===== src/rtl/div_pkg.sv =====
// Shared definitions for the shift-subtract divider: default width, counter width
// and the command priority encoding used by the datapath, control and benches.
package div_pkg;

  parameter int unsigned DIV_WIDTH = 8;
  parameter int unsigned CNT_W     = $clog2(DIV_WIDTH);

  // Ordered by priority: a larger value wins when several commands are raised.
  typedef enum logic [1:0] {
    CmdNone  = 2'd0,
    CmdRight = 2'd1,
    CmdLeft  = 2'd2,
    CmdInit  = 2'd3
  } cmd_e;

  // Collapse the raw command strobes into the single command that takes effect.
  function automatic cmd_e decode_cmd(input logic init, input logic left, input logic right);
    if (init) begin
      return CmdInit;
    end else if (left) begin
      return CmdLeft;
    end else if (right) begin
      return CmdRight;
    end
    return CmdNone;
  endfunction

endpackage


===== src/rtl/divide_datapath_if.sv =====
// Command/status bundle between the divider controller and its datapath.
interface divide_datapath_if
  import div_pkg::*;
#(
  parameter int unsigned WIDTH = DIV_WIDTH
) ();

  logic [WIDTH-1:0] dividend;
  logic [WIDTH-1:0] divisor;
  logic             init;
  logic             left;
  logic             right;
  logic             sub;
  logic             cnt_is_0;
  logic             divisor_is_0;
  logic             dvsr_less_than_dvnd;
  logic             shifted_divisor_MSB;
  logic [WIDTH-1:0] quotient;
  logic [WIDTH-1:0] remainder;

  // Controller side: issues commands and operands, branches on the flags.
  modport master (
    output dividend, divisor, init, left, right, sub,
    input  cnt_is_0, divisor_is_0, dvsr_less_than_dvnd, shifted_divisor_MSB,
    input  quotient, remainder
  );

  // Datapath side.
  modport slave (
    input  dividend, divisor, init, left, right, sub,
    output cnt_is_0, divisor_is_0, dvsr_less_than_dvnd, shifted_divisor_MSB,
    output quotient, remainder
  );

endinterface


===== src/rtl/div_shift_counter.sv =====
// Saturating up/down counter tracking how far the divisor has been normalised.
module div_shift_counter #(
  parameter int unsigned CNT_W = 3
) (
  input  logic             clk_i,
  input  logic             rst_i,
  input  logic             clr_i,
  input  logic             inc_i,
  input  logic             dec_i,
  output logic [CNT_W-1:0] cnt_o,
  output logic             is_zero_o
);

  logic [CNT_W-1:0] cnt_d, cnt_q;

  // Next count: clear wins, then increment, then decrement; both ends saturate.
  always_comb begin
    cnt_d = cnt_q;
    if (clr_i) begin
      cnt_d = '0;
    end else if (inc_i) begin
      if (cnt_q != {CNT_W{1'b1}}) cnt_d = cnt_q + CNT_W'(1);
    end else if (dec_i) begin
      if (cnt_q != '0) cnt_d = cnt_q - CNT_W'(1);
    end
  end

  // Count register, cleared asynchronously.
  always_ff @(posedge clk_i or posedge rst_i) begin
    if (rst_i) begin
      cnt_q <= '0;
    end else begin
      cnt_q <= cnt_d;
    end
  end

  assign cnt_o     = cnt_q;
  assign is_zero_o = (cnt_q == '0);

endmodule


===== src/rtl/divide_datapath.sv =====
// Datapath of the shift-subtract divider: remainder, divisor, quotient and shift
// count registers plus the combinational status flags the controller branches on.
module divide_datapath
  import div_pkg::*;
#(
  parameter int unsigned WIDTH = DIV_WIDTH
) (
  input logic               clk,
  input logic               reset,
  divide_datapath_if.slave  bus
);

  localparam int unsigned CntW = (WIDTH > 2) ? $clog2(WIDTH) : 1;

  logic [WIDTH-1:0] rem_d, rem_q;
  logic [WIDTH-1:0] dvsr_d, dvsr_q;
  logic [WIDTH-1:0] quo_d, quo_q;
  logic             cnt_clr, cnt_inc, cnt_dec;
  logic [CntW-1:0]  cnt;
  logic             cnt_zero;
  cmd_e             cmd;

  assign cmd = decode_cmd(bus.init, bus.left, bus.right);

  // Next-state for the data registers and counter controls from the winning command.
  always_comb begin
    rem_d   = rem_q;
    dvsr_d  = dvsr_q;
    quo_d   = quo_q;
    cnt_clr = 1'b0;
    cnt_inc = 1'b0;
    cnt_dec = 1'b0;
    unique case (cmd)
      CmdInit: begin
        rem_d   = bus.dividend;
        dvsr_d  = bus.divisor;
        quo_d   = '0;
        cnt_clr = 1'b1;
      end
      CmdLeft: begin
        // Stop once the MSB is set so the divisor can never overflow.
        if (!dvsr_q[WIDTH-1]) begin
          dvsr_d  = dvsr_q << 1;
          cnt_inc = 1'b1;
        end
      end
      CmdRight: begin
        quo_d = {quo_q[WIDTH-2:0], bus.sub};
        // Wraps modulo 2^WIDTH if the controller subtracts when it should not.
        if (bus.sub) rem_d = rem_q - dvsr_q;
        dvsr_d  = dvsr_q >> 1;
        cnt_dec = 1'b1;
      end
      default: ;
    endcase
  end

  // Data registers, cleared asynchronously.
  always_ff @(posedge clk or posedge reset) begin
    if (reset) begin
      rem_q  <= '0;
      dvsr_q <= '0;
      quo_q  <= '0;
    end else begin
      rem_q  <= rem_d;
      dvsr_q <= dvsr_d;
      quo_q  <= quo_d;
    end
  end

  div_shift_counter #(
    .CNT_W (CntW)
  ) u_cnt (
    .clk_i     (clk),
    .rst_i     (reset),
    .clr_i     (cnt_clr),
    .inc_i     (cnt_inc),
    .dec_i     (cnt_dec),
    .cnt_o     (cnt),
    .is_zero_o (cnt_zero)
  );

  logic unused_cnt;
  assign unused_cnt = ^cnt;

  assign bus.cnt_is_0            = cnt_zero;
  assign bus.divisor_is_0        = (dvsr_q == '0);
  assign bus.dvsr_less_than_dvnd = (dvsr_q <= rem_q);
  assign bus.shifted_divisor_MSB = dvsr_q[WIDTH-1];
  assign bus.quotient            = quo_q;
  assign bus.remainder           = rem_q;

endmodule


===== src/flat_wrapper.sv =====
// flat-port wrapper written by rule: the top's interface ports become plain ports
module divide_datapath_flat import div_pkg::*;
#(
  parameter int unsigned WIDTH = DIV_WIDTH
)
  (clk, reset, bus_dividend, bus_divisor, bus_init, bus_left, bus_right, bus_sub, bus_cnt_is_0, bus_divisor_is_0, bus_dvsr_less_than_dvnd, bus_shifted_divisor_MSB, bus_quotient, bus_remainder);
  divide_datapath_if #(.WIDTH(WIDTH)) bus_i ();
  input logic clk;
  input logic reset;
  input wire logic [$bits(bus_i.dividend)-1:0] bus_dividend;
  input wire logic [$bits(bus_i.divisor)-1:0] bus_divisor;
  input wire logic [$bits(bus_i.init)-1:0] bus_init;
  input wire logic [$bits(bus_i.left)-1:0] bus_left;
  input wire logic [$bits(bus_i.right)-1:0] bus_right;
  input wire logic [$bits(bus_i.sub)-1:0] bus_sub;
  output wire logic [$bits(bus_i.cnt_is_0)-1:0] bus_cnt_is_0;
  output wire logic [$bits(bus_i.divisor_is_0)-1:0] bus_divisor_is_0;
  output wire logic [$bits(bus_i.dvsr_less_than_dvnd)-1:0] bus_dvsr_less_than_dvnd;
  output wire logic [$bits(bus_i.shifted_divisor_MSB)-1:0] bus_shifted_divisor_MSB;
  output wire logic [$bits(bus_i.quotient)-1:0] bus_quotient;
  output wire logic [$bits(bus_i.remainder)-1:0] bus_remainder;
  assign bus_i.dividend = bus_dividend;
  assign bus_i.divisor = bus_divisor;
  assign bus_i.init = bus_init;
  assign bus_i.left = bus_left;
  assign bus_i.right = bus_right;
  assign bus_i.sub = bus_sub;
  assign bus_cnt_is_0 = bus_i.cnt_is_0;
  assign bus_divisor_is_0 = bus_i.divisor_is_0;
  assign bus_dvsr_less_than_dvnd = bus_i.dvsr_less_than_dvnd;
  assign bus_shifted_divisor_MSB = bus_i.shifted_divisor_MSB;
  assign bus_quotient = bus_i.quotient;
  assign bus_remainder = bus_i.remainder;
  divide_datapath #(.WIDTH(WIDTH)) u_core (.clk(clk), .reset(reset), .bus(bus_i));
endmodule

===== config.mk =====
export PLATFORM = asap7
export DESIGN_NAME = divide_datapath_flat
export DESIGN_NICKNAME = d
export VERILOG_FILES = /design/src/rtl/div_pkg.sv /design/src/rtl/divide_datapath_if.sv /design/src/rtl/div_shift_counter.sv /design/src/rtl/divide_datapath.sv /design/src/flat_wrapper.sv
export SDC_FILE = /design/constraint.sdc
export NUM_CORES = 1
export LEC_CHECK = 0
export BUFFER_PORTS_ARGS = -buffer_cell BUFx2_ASAP7_75t_R
export CAP_MARGIN = 20
export CELL_PAD_IN_SITES_DETAIL_PLACEMENT = 1
export CELL_PAD_IN_SITES_GLOBAL_PLACEMENT = 1
export CORE_MARGIN = 1
export CORE_UTILIZATION = 40
export CORNER = WC
export CTS_CLUSTER_SIZE = 30
export DETAILED_ROUTE_END_ITERATION = 8
export GPL_TIMING_DRIVEN = 1
export PLACE_DENSITY_LB_ADDON = 0.2
export SLEW_MARGIN = 5
export SYNTH_ARGS = -nofsm -noshare
export SYNTH_HDL_FRONTEND = slang
export SYNTH_SLANG_ARGS = --single-unit
export TNS_END_PERCENT = 50

===== constraint.sdc =====
# times in ps, capacitances in fF
create_clock -name clk -period 440 [get_ports clk]
set_clock_uncertainty 20 [all_clocks]
set_input_delay 22 -clock clk [delete_from_list [all_inputs] [get_ports clk]]
set_output_delay 22 -clock clk [all_outputs]
set_load 2 [all_outputs]

Yosys cells after proc, flatten, opt, wreduce, memory -nomap -nowiden
Index checks and enable logic that the tools add are counted.
{"block": "totals", "reg_bits": 27, "inputBits": 22}
{"block": "op_classes", "muxes": 21, "n_reduce_logical": 10, "n_eq_ne": 7, "magnitude_cmp": 1, "addsub": 3}
{"cell": "one-hot mux 8 bit (2 select lines)", "count": 2}
{"cell": "one-hot mux 8 bit (3 select lines)", "count": 1}
{"cell": "2-to-1 mux 8 bit", "count": 2}
{"cell": "2-to-1 mux 3 bit", "count": 5}
{"cell": "nonzero test 3 bit", "count": 4}
{"cell": "<= comparator 8 bit", "count": 1}
{"cell": "logical NOT 8 bit", "count": 1}
{"cell": "2-to-1 mux 2 bit", "count": 4}
{"cell": "subtractor 8 bit", "count": 1}
{"cell": "2-to-1 mux 1 bit", "count": 7}
{"cell": "equality test 2 bit (second input constant)", "count": 2}
{"cell": "inequality test 2 bit (second input constant)", "count": 2}
{"cell": "AND reduction 2 bit", "count": 2}
{"cell": "adder 3 x 1 -> 3 bit (second input constant)", "count": 1}
{"cell": "logical NOT 3 bit", "count": 1}
{"cell": "inequality test 3 x 2 -> 1 bit (second input constant)", "count": 1}
{"cell": "inequality test 3 bit (second input constant)", "count": 1}
{"cell": "AND reduction 3 bit", "count": 1}
{"cell": "subtractor 3 x 1 -> 3 bit (second input constant)", "count": 1}
{"cell": "equality test 2 x 1 -> 1 bit (second input constant)", "count": 1}
{"cell": "nonzero test 2 bit", "count": 1}

Logic depth before layout (Yosys ltp)
Gate-level depths: netlist of run 1.
{"block": "logic_depth", "word_depth": 9, "mapped_depth": 8, "depth_no_buf": 8}

By module
From an unflattened synthesis of run 1, not the netlist that was laid out.
{"block": "unflattened", "hier_cells": 214, "hier_area_um2": 28.752}
{"mod": "divide_datapath", "cells_each": 185, "instances": 1, "area_per_inst_um2": 25.063}
{"mod": "div_shift_counter", "cells_each": 29, "instances": 1, "area_per_inst_um2": 3.689}

Least setup slack after synthesis of run 1
No wires, ideal clock.
{"block": "synth_path", "kind": "register to output", "startpoint": "reg u_core.dvsr_q[0]", "endpoint": "out bus_dvsr_less_than_dvnd", "setup_slack_ps": -15.9, "t_arrival_ps": 413.9, "stages_incl_launch_ff": 9, "required_ps": 398.0, "path_buffers": 0, "cell_sequence": "DFFASRHQNx1 -> INVx1 -> AND2x2 -> FAx1 -> AO21x1 -> AO221x1 -> AND2x2 -> MAJx2 -> MAJx2"}
{"block": "synth_between", "elab_chain_cells": 1}
{"element": "start: declaration", "line_no": "divide_datapath.sv:16", "text": "logic [WIDTH-1:0] dvsr_d, dvsr_q;"}
{"element": "start signal: assignment", "line_no": "divide_datapath.sv:66", "text": "dvsr_q <= dvsr_d;"}
{"element": "<= comparator 8 bit", "line_no": "divide_datapath.sv:88", "text": "assign bus.dvsr_less_than_dvnd = (dvsr_q <= rem_q);"}
{"element": "end: declaration", "line_no": "flat_wrapper.sv:18", "text": "output wire logic [$bits(bus_i.dvsr_less_than_dvnd)-1:0] bus_dvsr_less_than_dvnd;"}
No other way between the ends.

Final worst setup path of run 1
Same ends and word-level chain as after synthesis.

==> results of run 1 <==
-- cells in the final DEF (no fill, tap or decap), types with 6 or more instances in the layout --
cell type / synthesis / routed
AND2x2: 19 / 18
AOI22x1: 7 / 7
OR3x1: 18 / 18
BUFx2: 18 / 112
AOI21x1: 7 / 7
AO21x1: 15 / 15
DFFASRHQNx1: 27 / 27
INVx1: 28 / 25
OA211x2: 17 / 17
INVx2: 3 / 6
AND3x1: 9 / 9
TIEHIx1: 1 / 27
-- kinds of logic after synthesis --
| family | share of synthesized area |
|---|---|
| flip-flops | 0.355 |
| AO/OA/AOI/OAI | 0.276 |
| AND/OR/NAND/NOR | 0.180 |
| adder cells (fa/ha/maj) | 0.0369 |
| buffers and inverters | 0.105 |
| other | 0.00152 |
| XOR/XNOR | 0.0455 |
-- state kept, by name, summed over array words and instances, names as in the netlist --
register	count
u_core.u_cnt.cnt_o	3
u_core.bus.remainder	8
u_core.bus.quotient	8
u_core.dvsr_q	8
-- report_power, final --
group | switching [mW] | internal, mW | total, mW
clock network | 0.0189 | 0.00662 | 0.0256
registers | 0.00850 | 0.0526 | 0.0612
logic | 0.0454 | 0.0542 | 0.0999
-- worst max-delay path by stage --
stage / from / end / cells past startpoint
2_1_floorplan: u_core.dvsr_q[0] / bus_dvsr_less_than_dvnd / 8
3_3_place_gp: u_core.dvsr_q[0] / bus_dvsr_less_than_dvnd / 9
3_5_place_dp: u_core.dvsr_q[0] / bus_dvsr_less_than_dvnd / 9
4_1_cts: u_core.dvsr_q[0] / bus_dvsr_less_than_dvnd / 9
5_1_grt: u_core.dvsr_q[0] / bus_dvsr_less_than_dvnd / 9
6_report: u_core.dvsr_q[0] / bus_dvsr_less_than_dvnd / 9
-- metrics by stage --
stage | hold WS, ps | worst slack (ps) | instances
6_report | 6.32 | -127 | 404
5_1_grt | 0.713 | -143 | 404
3_5_place_dp | 37.6 | -30.7 | 355
2_1_floorplan | 11.9 | -4.53 | 246
3_3_place_gp | 37.3 | -23.2 | 355
4_1_cts | 3.65 | -129 | 402
-- critical path: cells and delay by family (launching register included) --
kind	cells	cell delay (ps)
fa+ha+maj	3	118
buf+inv	2	49
flops	1	115
simple gates	2	67
compound gates	2	97
-- routing by layer --
layer,share of wire,vias to the layer above,global-route usage
M1,-,971,-
M2,0.40,1381,0.177
M6,0,0,0
M4,0.064,24,0.0136
M3,0.50,105,0.177
M7,0,-,0
M5,0.032,0,0.0256
-- cells in the mapped netlist, types with 2 or more instances --
| cell | n |
|---|---|
| NOR2x1 | 3 |
| XNOR2x1 | 2 |
| AOI21x1 | 7 |
| DFFASRHQNx1 | 27 |
| MAJx2 | 5 |
| AOI22x1 | 7 |
| INVx2 | 3 |
| OA211x2 | 17 |
| OA21x2 | 5 |
| AO32x1 | 2 |
| BUFx2 | 18 |
| OAI21x1 | 3 |
| XNOR2x2 | 5 |
| AO21x1 | 15 |
| AO221x1 | 3 |
| OR3x1 | 18 |
| AO22x1 | 5 |
| AND5x1 | 3 |
| AND2x2 | 19 |
| AND3x1 | 9 |
| NAND2x1 | 5 |
| FAx1 | 2 |
| INVx1 | 28 |
-- what timing repair did --
item | CTS | global route
hold endpoints to repair | 46 | 0
gates cloned | 0 | 0
hold buffers | 39 | 0
gates resized for setup | 2 | 1
pin swaps | 3 | 1
setup buffers | 4 | 2
setup endpoints to repair | 3 | 5
-- layout make-up --
class / instances / area, µm²
tap: 62 / 1.81
inverter: 32 / 1.53
multi-input combinational: 140 / 15.6
clock inverter: 1 / 0.0875
tie: 27 / 1.18
fill: 556 / 31.6
timing repair buffer: 112 / 8.33
clock buffer: 3 / 0.219
sequential: 27 / 10.2
==> out/summary.txt, run 1 <==
CTS tree -> done
Worst-Skew Late Latency -> 81 ps
Clock transition at path regs -> 82 ps
Max Fclk -> 1.76 GHz
Vias -> 2481
post-synth cell types -> 32
unrepaired setup endpoints after global routing -> yes
dominant cell type by area after synthesis -> DFFASRHQNx1
kind of critical path -> flop to output pin
final hold viol count -> 0
Lkg Pwr -> 371 nW
Ys Warns -> 1
first-pass GRT wire length -> 1150 µm
TNS Setup -> -183 ps
R2R setup slack -> -39 ps
ant diodes -> 0
WP data arrival -> 525 ps
Root Buffer -> BUFx2
Finish-stage setup viols -> 4
VDD IR max -> 0.00143 V
core area -> 70.5 µm²
clock sink count -> 27
FP Rows -> 31
dpl cell area -> 35.3 µm²
crit path launch type -> flop
fin util -> 0.552
critical path required time -> 398 ps
hpwl dp -> 529 µm
wire length on M3 -> 360 µm
min Tclk post-route -> 567 ps
share of cells above drive strength 1 -> 0.520
syn avg cell area -> 0.131 µm²
DR vias/cell -> 6.14
setup ws final -> -127 ps
Final period util -> 1.29
CP Cell Sequence -> INVx2 -> AND2x4 -> FAx1 -> AO21x1 -> AO221x1 -> AND2x2 -> MAJx2 -> MAJx2 -> BUFx6f
status -> finished with violations
DRC viols -> 0
pin count of the biggest net entering global routing -> 28
CTS buffer count -> 3
Die H -> 10.5 µm
Antenna Violating Nets Remaining -> 0
Async SR Flop Fraction -> 1.00
number of global-route vias before repair -> 2491
flops & latches, synth -> 27
io pins -> 42
GR Overflow Total -> 0
Starting Density -> 0.409
M2 wire length -> 285 µm
Layout area overhead -> 35.2%
DIE WIDTH -> 10.5 µm
port bufs -> 41
failing checks -> setup timing
Crit Path Max Fanout -> 2
Post-Syn Area -> 28.8 µm²
final total power -> 0.187 mW
Syn Inst Count -> 220
slowest CP cell -> DFFASRHQNx1
pwr/cell area -> 4790 nW/µm²
Final Max Slew Viols -> 0
max cap viols -> 0
placer congestion estimate -> 0.539
worst slew pin tran -> 192 ps
H-Tree Level Count -> 1
post-synthesis sequential area ratio -> 0.355
DR pass1 iterations -> 3
crit-path most repeated cell -> MAJx2
Critical Path End Type -> output pin
ranking of synthesized cells by area -> DFFASRHQNx1 (36%), OA211x2 (6.9%), AND2x2 (5.8%)
Critical R2R Launch -> u_core.dvsr_q[0]
r2r endpoint -> u_core.bus.remainder[4]
total wire length -> 715 µm
R2R depth -> 10
nets@finish -> 367
CP max stage delay -> 115 ps
initial DRC count -> 48
clk buf depth -> 2
Global Route Usage Sum -> 0.0813
wire length on M4 -> 46 µm
worst hold path type -> input pin to asynchronous set/reset pin
ys flop type -> DFFASRHQNx1
WL per Instance -> 1.77 µm
area fraction of the dominant cell type after synthesis -> 0.355
Post-Layout Inst Area -> 38.9 µm²
worst rel slew slack -> 0.400
DIE AREA -> 110 µm²
Note: power is estimated with default switching activity, not from simulation.
==> run 2: changes to the inputs <==
CORE_ASPECT_RATIO = 1.75   (was default)
==> run 2 against run 1 <==
  * Total power rose by 1.6%
  * Largest cell class unchanged
  * Register-to-register slack got worse by 14 ps
  * Global-route usage up 0.55 points
  * Sequential share of layout area about the same
  * Clock power is 15% higher
  * Largest power group unchanged
  * Critical path depth is the same
  * The run still ends with setup timing unresolved
  * Non-clock buffer count shrank 10
  * Setup slack improved by 13 ps
==> out/summary.txt, run 2 (synthesized netlist as in run 1, its figures left out) <==
worst slack on hold paths -> 4.52 ps (was 6.32 ps)
Vias -> 2496 (was 2481)
Hold Path Depth -> 5
ant diodes -> 0 (unchanged)
Finish-stage setup viols -> 2 (was 4)
DIE WIDTH -> 8.42 µm (was 10.5 µm)
min Tclk post-route -> 554 ps (was 567 ps)
worst hold path type -> input pin to flop (was input pin to asynchronous set/reset pin)
CP max stage delay -> 105 ps (was 115 ps)
dpl cell area -> 35.9 µm² (was 35.3 µm²)
r2r endpoint -> u_core.bus.remainder[6] (was u_core.bus.remainder[4])
number of global-route vias before repair -> 2516 (was 2491)
pwr/cell area -> 4870 nW/µm² (was 4790 nW/µm²)
unrepaired setup endpoints after global routing -> yes (unchanged)
placer congestion estimate -> 0.503 (was 0.539)
max cap viols -> 0 (unchanged)
setup ws final -> -114 ps (was -127 ps)
R2R depth -> 11 (was 10)
CP Cell Sequence -> INVx2 -> AND2x4 -> FAx1 -> AO21x1 -> AO221x1 -> AND2x2 -> MAJx2 -> MAJx2 -> BUFx6f (unchanged)
Die H -> 13.2 µm (was 10.5 µm)
share of cells above drive strength 1 -> 0.506 (was 0.520)
Max Fclk -> 1.80 GHz (was 1.76 GHz)
final hold viol count -> 0 (unchanged)
Non-Filler Instances -> 414 (was 404)
Global Route Usage Sum -> 0.0868 (was 0.0813)
worst rel slew slack -> 0.386 (was 0.400)
fin util -> 0.552 (about the same)
Crit Path Max Fanout -> 2 (unchanged)
wire length on M4 -> 44 µm (was 46 µm)
Lkg Pwr -> 365 nW (was 371 nW)
first-pass GRT wire length -> 1200 µm (was 1150 µm)
Root Buffer -> BUFx4 (was BUFx2)
slowest CP cell -> DFFASRHQNx1 (unchanged)
endpoint of the worst hold path -> u_core.dvsr_q[2]
WL per Instance -> 1.79 µm (was 1.77 µm)
clk buf depth -> 2 (unchanged)
Final Max Slew Viols -> 0 (unchanged)
Worst-Skew Late Latency -> 82 ps (was 81 ps)
VDD IR max -> 0.00154 V (was 0.00143 V)
dpl ws -> -25.0 ps (was -30.7 ps)
H-Tree Level Count -> 1 (unchanged)
Starting Density -> 0.408 (was 0.409)
final total power -> 0.190 mW (was 0.187 mW)
DR vias/cell -> 6.03 (was 6.14)
TNS Setup -> -168 ps (was -183 ps)
FP Rows -> 41 (was 31)
kind of critical path -> flop to output pin (unchanged)
crit path launch type -> flop (unchanged)
critical path required time -> 398 ps (about the same)
most common cell after layout, fill and taps aside -> BUFx2 (unchanged)
core area -> 70.5 µm² (about the same)
wire length on M3 -> 425 µm (was 360 µm)
most frequent cells in the layout -> BUFx2 (98), DFFASRHQNx1 (27), TIEHIx1 (27) (was BUFx2 (112), DFFASRHQNx1 (27), TIEHIx1 (27))
failing checks -> setup timing (unchanged)
crit-path most repeated cell -> MAJx2 (unchanged)
worst slew pin tran -> 196 ps (was 192 ps)
DIE AREA -> 111 µm² (was 110 µm²)
hpwl dp -> 571 µm (was 529 µm)
total wire length -> 743 µm (was 715 µm)
hold path start -> bus_divisor[2]
DR pass1 iterations -> 2 (was 3)
nets@finish -> 357 (was 367)
Antenna Violating Nets Remaining -> 0 (unchanged)
WP data arrival -> 512 ps (was 525 ps)
io pins -> 42 (unchanged)
CTS tree -> done (unchanged)
clock sink count -> 27 (unchanged)
Post-Layout Inst Area -> 39.0 µm² (was 38.9 µm²)
R2R setup slack -> -54 ps (was -39 ps)
Critical Path End Type -> output pin (unchanged)
Critical R2R Launch -> u_core.dvsr_q[0] (unchanged)
initial DRC count -> 47 (was 48)
status -> finished with violations (unchanged)
port bufs -> 41 (unchanged)
M2 wire length -> 242 µm (was 285 µm)
Layout area overhead -> 35.2% (about the same)
Clock transition at path regs -> 48 ps (was 82 ps)
DRC viols -> 0 (unchanged)
top sig layer -> M5 (unchanged)
Final period util -> 1.26 (was 1.29)
pin count of the biggest net entering global routing -> 28 (unchanged)
CTS buffer count -> 3 (unchanged)
Placed Cells -> 375 (was 355)
GR Overflow Total -> 0 (unchanged)
## run 2: routing by layer
layer | vias to the layer above | track usage
M5 | 0 | 0.0325
M4 | 29 | 0.0157
M7 | - | 0
M1 | 949 | -
M6 | 0 | 0
M2 | 1408 | 0.165
M3 | 110 | 0.204
## run 2: final cells by class
cell class / count / area (µm²)
inverter: 32 / 1.53
timing repair buffer: 102 / 7.67
tap: 82 / 2.39
clock buffer: 3 / 0.306
sequential: 27 / 10.2
multi-input combinational: 140 / 15.6
tie: 27 / 1.18
clock inverter: 1 / 0.0875
fill: 558 / 31.6
## run 2: how the worst max path moves through the flow
stage / from / endpoint / slack (ps) / depth (start not counted)
floorplan: u_core.dvsr_q[0] / bus_dvsr_less_than_dvnd / -5 / 8
global placement: u_core.dvsr_q[0] / bus_dvsr_less_than_dvnd / -20 / 9
detailed placement: u_core.dvsr_q[0] / bus_dvsr_less_than_dvnd / -25 / 9
CTS: u_core.dvsr_q[0] / bus_dvsr_less_than_dvnd / -120 / 9
global route: u_core.dvsr_q[0] / bus_dvsr_less_than_dvnd / -133 / 9
finish: u_core.dvsr_q[0] / bus_dvsr_less_than_dvnd / -114 / 9
## run 2: power by group
group          total [mW]  internal [mW]  switching, mW
Sequential         0.0602         0.0526        0.00750
Clock              0.0294         0.0107         0.0188
Combinational       0.100         0.0533         0.0464
## run 2: critical path, delay by kind of cell, from the launching register on
family,cells,cell delay (ps)
fa+ha+maj,3,114
flops,1,105
compound gates,2,96
simple gates,2,68
buf+inv,2,48
## run 2: timing repair
action | CTS | global route
hold endpoints to repair | 45 | 0
pin swaps | 3 | 1
hold buffers | 33 | 0
endpoints found under the setup margin | 1 | 3
setup buffers | 1 | 1
resized for setup | 2 | 1
==> run 3: changes to the inputs <==
CORE_UTILIZATION = 44   (was 40)
TNS_END_PERCENT = default   (was 50)
clock period = 630 ps   (was 440 ps; I/O delays follow)
==> run 3 against run 2 <==
  * The flow now finishes without violations
  * Hold slack worse by 1.6 ps
  * Non-clock buffer count is 27 lower
  * Register-to-register slack better by 200 ps
  * Largest power group unchanged
  * Utilization is 2.2 points higher
  * Sequential share of layout area is 1.7 points higher
  * Critical endpoint unchanged
  * Sequential power is 26% lower
  * Cell count is 7.5% lower
  * Cell area is 6.1% lower
==> out/summary.txt, run 3 (synthesized netlist as in run 1, its figures left out) <==
DR vias/cell -> 6.22 (was 6.03)
core area -> 63.7 µm² (was 70.5 µm²)
Root Buffer -> BUFx2 (was BUFx4)
grt M3 use -> 0.229 (was 0.204)
most common cell after layout, fill and taps aside -> BUFx2 (unchanged)
clk buf depth -> 2 (unchanged)
H-Tree Level Count -> 1 (unchanged)
wire length on M3 -> 429 µm (was 425 µm)
GR Util M4 -> 0.0171 (was 0.0157)
Final period util -> 0.956
first-pass GRT wire length -> 1180 µm (was 1200 µm)
Global Route Usage Sum -> 0.0897 (was 0.0868)
total wire length -> 725 µm (was 743 µm)
busiest grt layer -> M3 (unchanged)
power share of the clock group -> 0.173 (was 0.155)
DRC viols -> 0 (unchanged)
worst slew pin tran -> 189 ps (was 196 ps)
number of global-route vias before repair -> 2491 (was 2516)
VDD IR max -> 0.000878 V (was 0.00154 V)
Lkg Pwr -> 331 nW (was 365 nW)
share of cells above drive strength 1 -> 0.456 (was 0.506)
Max Fclk -> 1.66 GHz
nets@finish -> 330 (was 357)
Reg power frac -> 0.350 (was 0.317)
worst rel slew slack -> 0.410 (was 0.386)
status -> complete, no violations (was finished with violations)
Antenna Violating Nets Remaining -> 0 (unchanged)
Layout area overhead -> 27.0% (was 35.2%)
final hold viol count -> 0 (unchanged)
DIE AREA -> 103 µm² (was 111 µm²)
worst slack on hold paths -> 2.91 ps (was 4.52 ps)
final total power -> 0.127 mW (was 0.190 mW)
most frequent cells in the layout -> BUFx2 (78), INVx1 (27), DFFASRHQNx1 (27), TIEHIx1 (27), AND2x2 (19) (was BUFx2 (98), DFFASRHQNx1 (27), TIEHIx1 (27))
FP Rows -> 39 (was 41)
DIE WIDTH -> 8.12 µm (was 8.42 µm)
worst hold path type -> input pin to flop (unchanged)
CTS buffer count -> 3 (unchanged)
Critical Path End Type -> output pin (unchanged)
pin count of the biggest net entering global routing -> 28 (unchanged)
pwr/cell area -> 3470 nW/µm² (was 4870 nW/µm²)
internal power -> 0.0777 mW (was 0.117 mW)
Die H -> 12.7 µm (was 13.2 µm)
WP data arrival -> 551 ps (was 512 ps)
critical path required time -> 579 ps (was 398 ps)
dpl ws -> 113 ps (was -25.0 ps)
R2R depth -> 6 (was 11)
Final Max Slew Viols -> 0 (unchanged)
Worst-Skew Late Latency -> 81 ps (was 82 ps)
initial DRC count -> 69 (was 47)
Clock transition at path regs -> 78 ps (was 48 ps)
wire length on M4 -> 46 µm (was 44 µm)
kind of critical path -> flop to output pin (unchanged)
switching power total -> 0.0488 mW (was 0.0727 mW)
clock sink count -> 27 (unchanged)
io pins -> 42 (unchanged)
hpwl dp -> 540 µm (was 571 µm)
max cap viols -> 0 (unchanged)
M2 Usage GRT -> 0.158 (was 0.165)
Switching Fraction -> 0.385 (was 0.383)
Hold Path Depth -> 5 (unchanged)
Starting Density -> 0.452 (was 0.408)
DR pass1 iterations -> 3 (was 2)
WL per Instance -> 1.89 µm (was 1.79 µm)
Vias -> 2382 (was 2496)
setup ws final -> 27.5 ps (was -114 ps)
CTS tree -> done (unchanged)
GR Overflow Total -> 0 (unchanged)
TNS Setup -> 0 ps (was -168 ps)
Finish-stage setup viols -> 0 (was 2)
Crit Path Max Fanout -> 4 (was 2)
port bufs -> 41 (unchanged)
M2 wire length -> 228 µm (was 242 µm)
unrepaired setup endpoints after global routing -> no (was yes)
placer congestion estimate -> 0.520 (was 0.503)
min Tclk post-route -> 602 ps
crit path launch type -> flop (unchanged)
ant diodes -> 0 (unchanged)
Gate power share -> 0.478 (was 0.528)
==> run 3: cell count changes in the layout (fill, tap and decap cells not counted), moves of 2 or more <==
cell,before,now
BUFx2,98,78
BUFx4,3,0
BUFx6f,3,0
INVx1,25,27
INVx2,6,4
==> run 3: final timing paths <==
path	from	end	slack [ps]
min	bus_divisor[5]	u_core.dvsr_q[5]	3
max in group asynchronous	reset	u_core.u_cnt.cnt_o[2]	527
max	u_core.dvsr_q[0]	bus_dvsr_less_than_dvnd	28
max reg2reg	u_core.dvsr_q[7]	u_core.u_cnt.cnt_o[2]	150
min reg2reg	u_core.bus.quotient[0]	u_core.bus.quotient[0]	90
min in group asynchronous	reset	u_core.bus.remainder[1]	15
==> run 3: timing repair <==
action / 4_1_cts / 5_1_grt
gates resized for setup: 0 / 1
endpoints found under the hold margin: 44 / 0
hold buffers: 30 / 0
endpoints found under the setup margin: 0 / 1
setup buffers: 0 / 2
==> run 3: area by class of cell <==
type	count	area, µm²
Clock buffer	4	0.423
Fill cell	509	27.1
Inverter	32	1.50
Multi-Input combinational cell	140	15.5
Sequential cell	27	10.2
Tap cell	78	2.27
Tie cell	27	1.18
Timing Repair Buffer	75	5.47
==> run 3: metrics by stage <==
stage	std cells	util	instance area, µm²
finish	383	0.574	36.6
global route	383	0.574	36.6
detailed placement	347	0.531	33.8
global placement	347	0.531	33.8
floorplan	246	-	29.9
CTS	381	0.572	36.4
==> run 3: per-layer routing <==
layer  vias to the layer above  part of all wire
M7                           -                 0
M6                           0                 0
M5                           0             0.026
M4                          31             0.063
M3                         116              0.59
M2                        1340              0.31
M1                         895                 -
==> run 3: power by group through the flow <==
stage / Combinational (mW) / Clock [mW] / Sequential (mW)
floorplan: 0.0500 / 0 / 0.0427
global placement: 0.0563 / 0 / 0.0454
detailed placement: 0.0568 / 0 / 0.0455
CTS: 0.0599 / 0.0223 / 0.0445
global route: 0.0637 / 0.0233 / 0.0450
finish: 0.0606 / 0.0219 / 0.0443
==> run 3: worst max-delay path, stage by stage (launching register included) <==
cell	delay, ps
DFFASRHQNx1	116
INVx2	29
AND2x2	38
FAx1	32
AO21x1	44
AO221x1	54
AND2x2	40
MAJx2	42
MAJx2	42
BUFx2	34
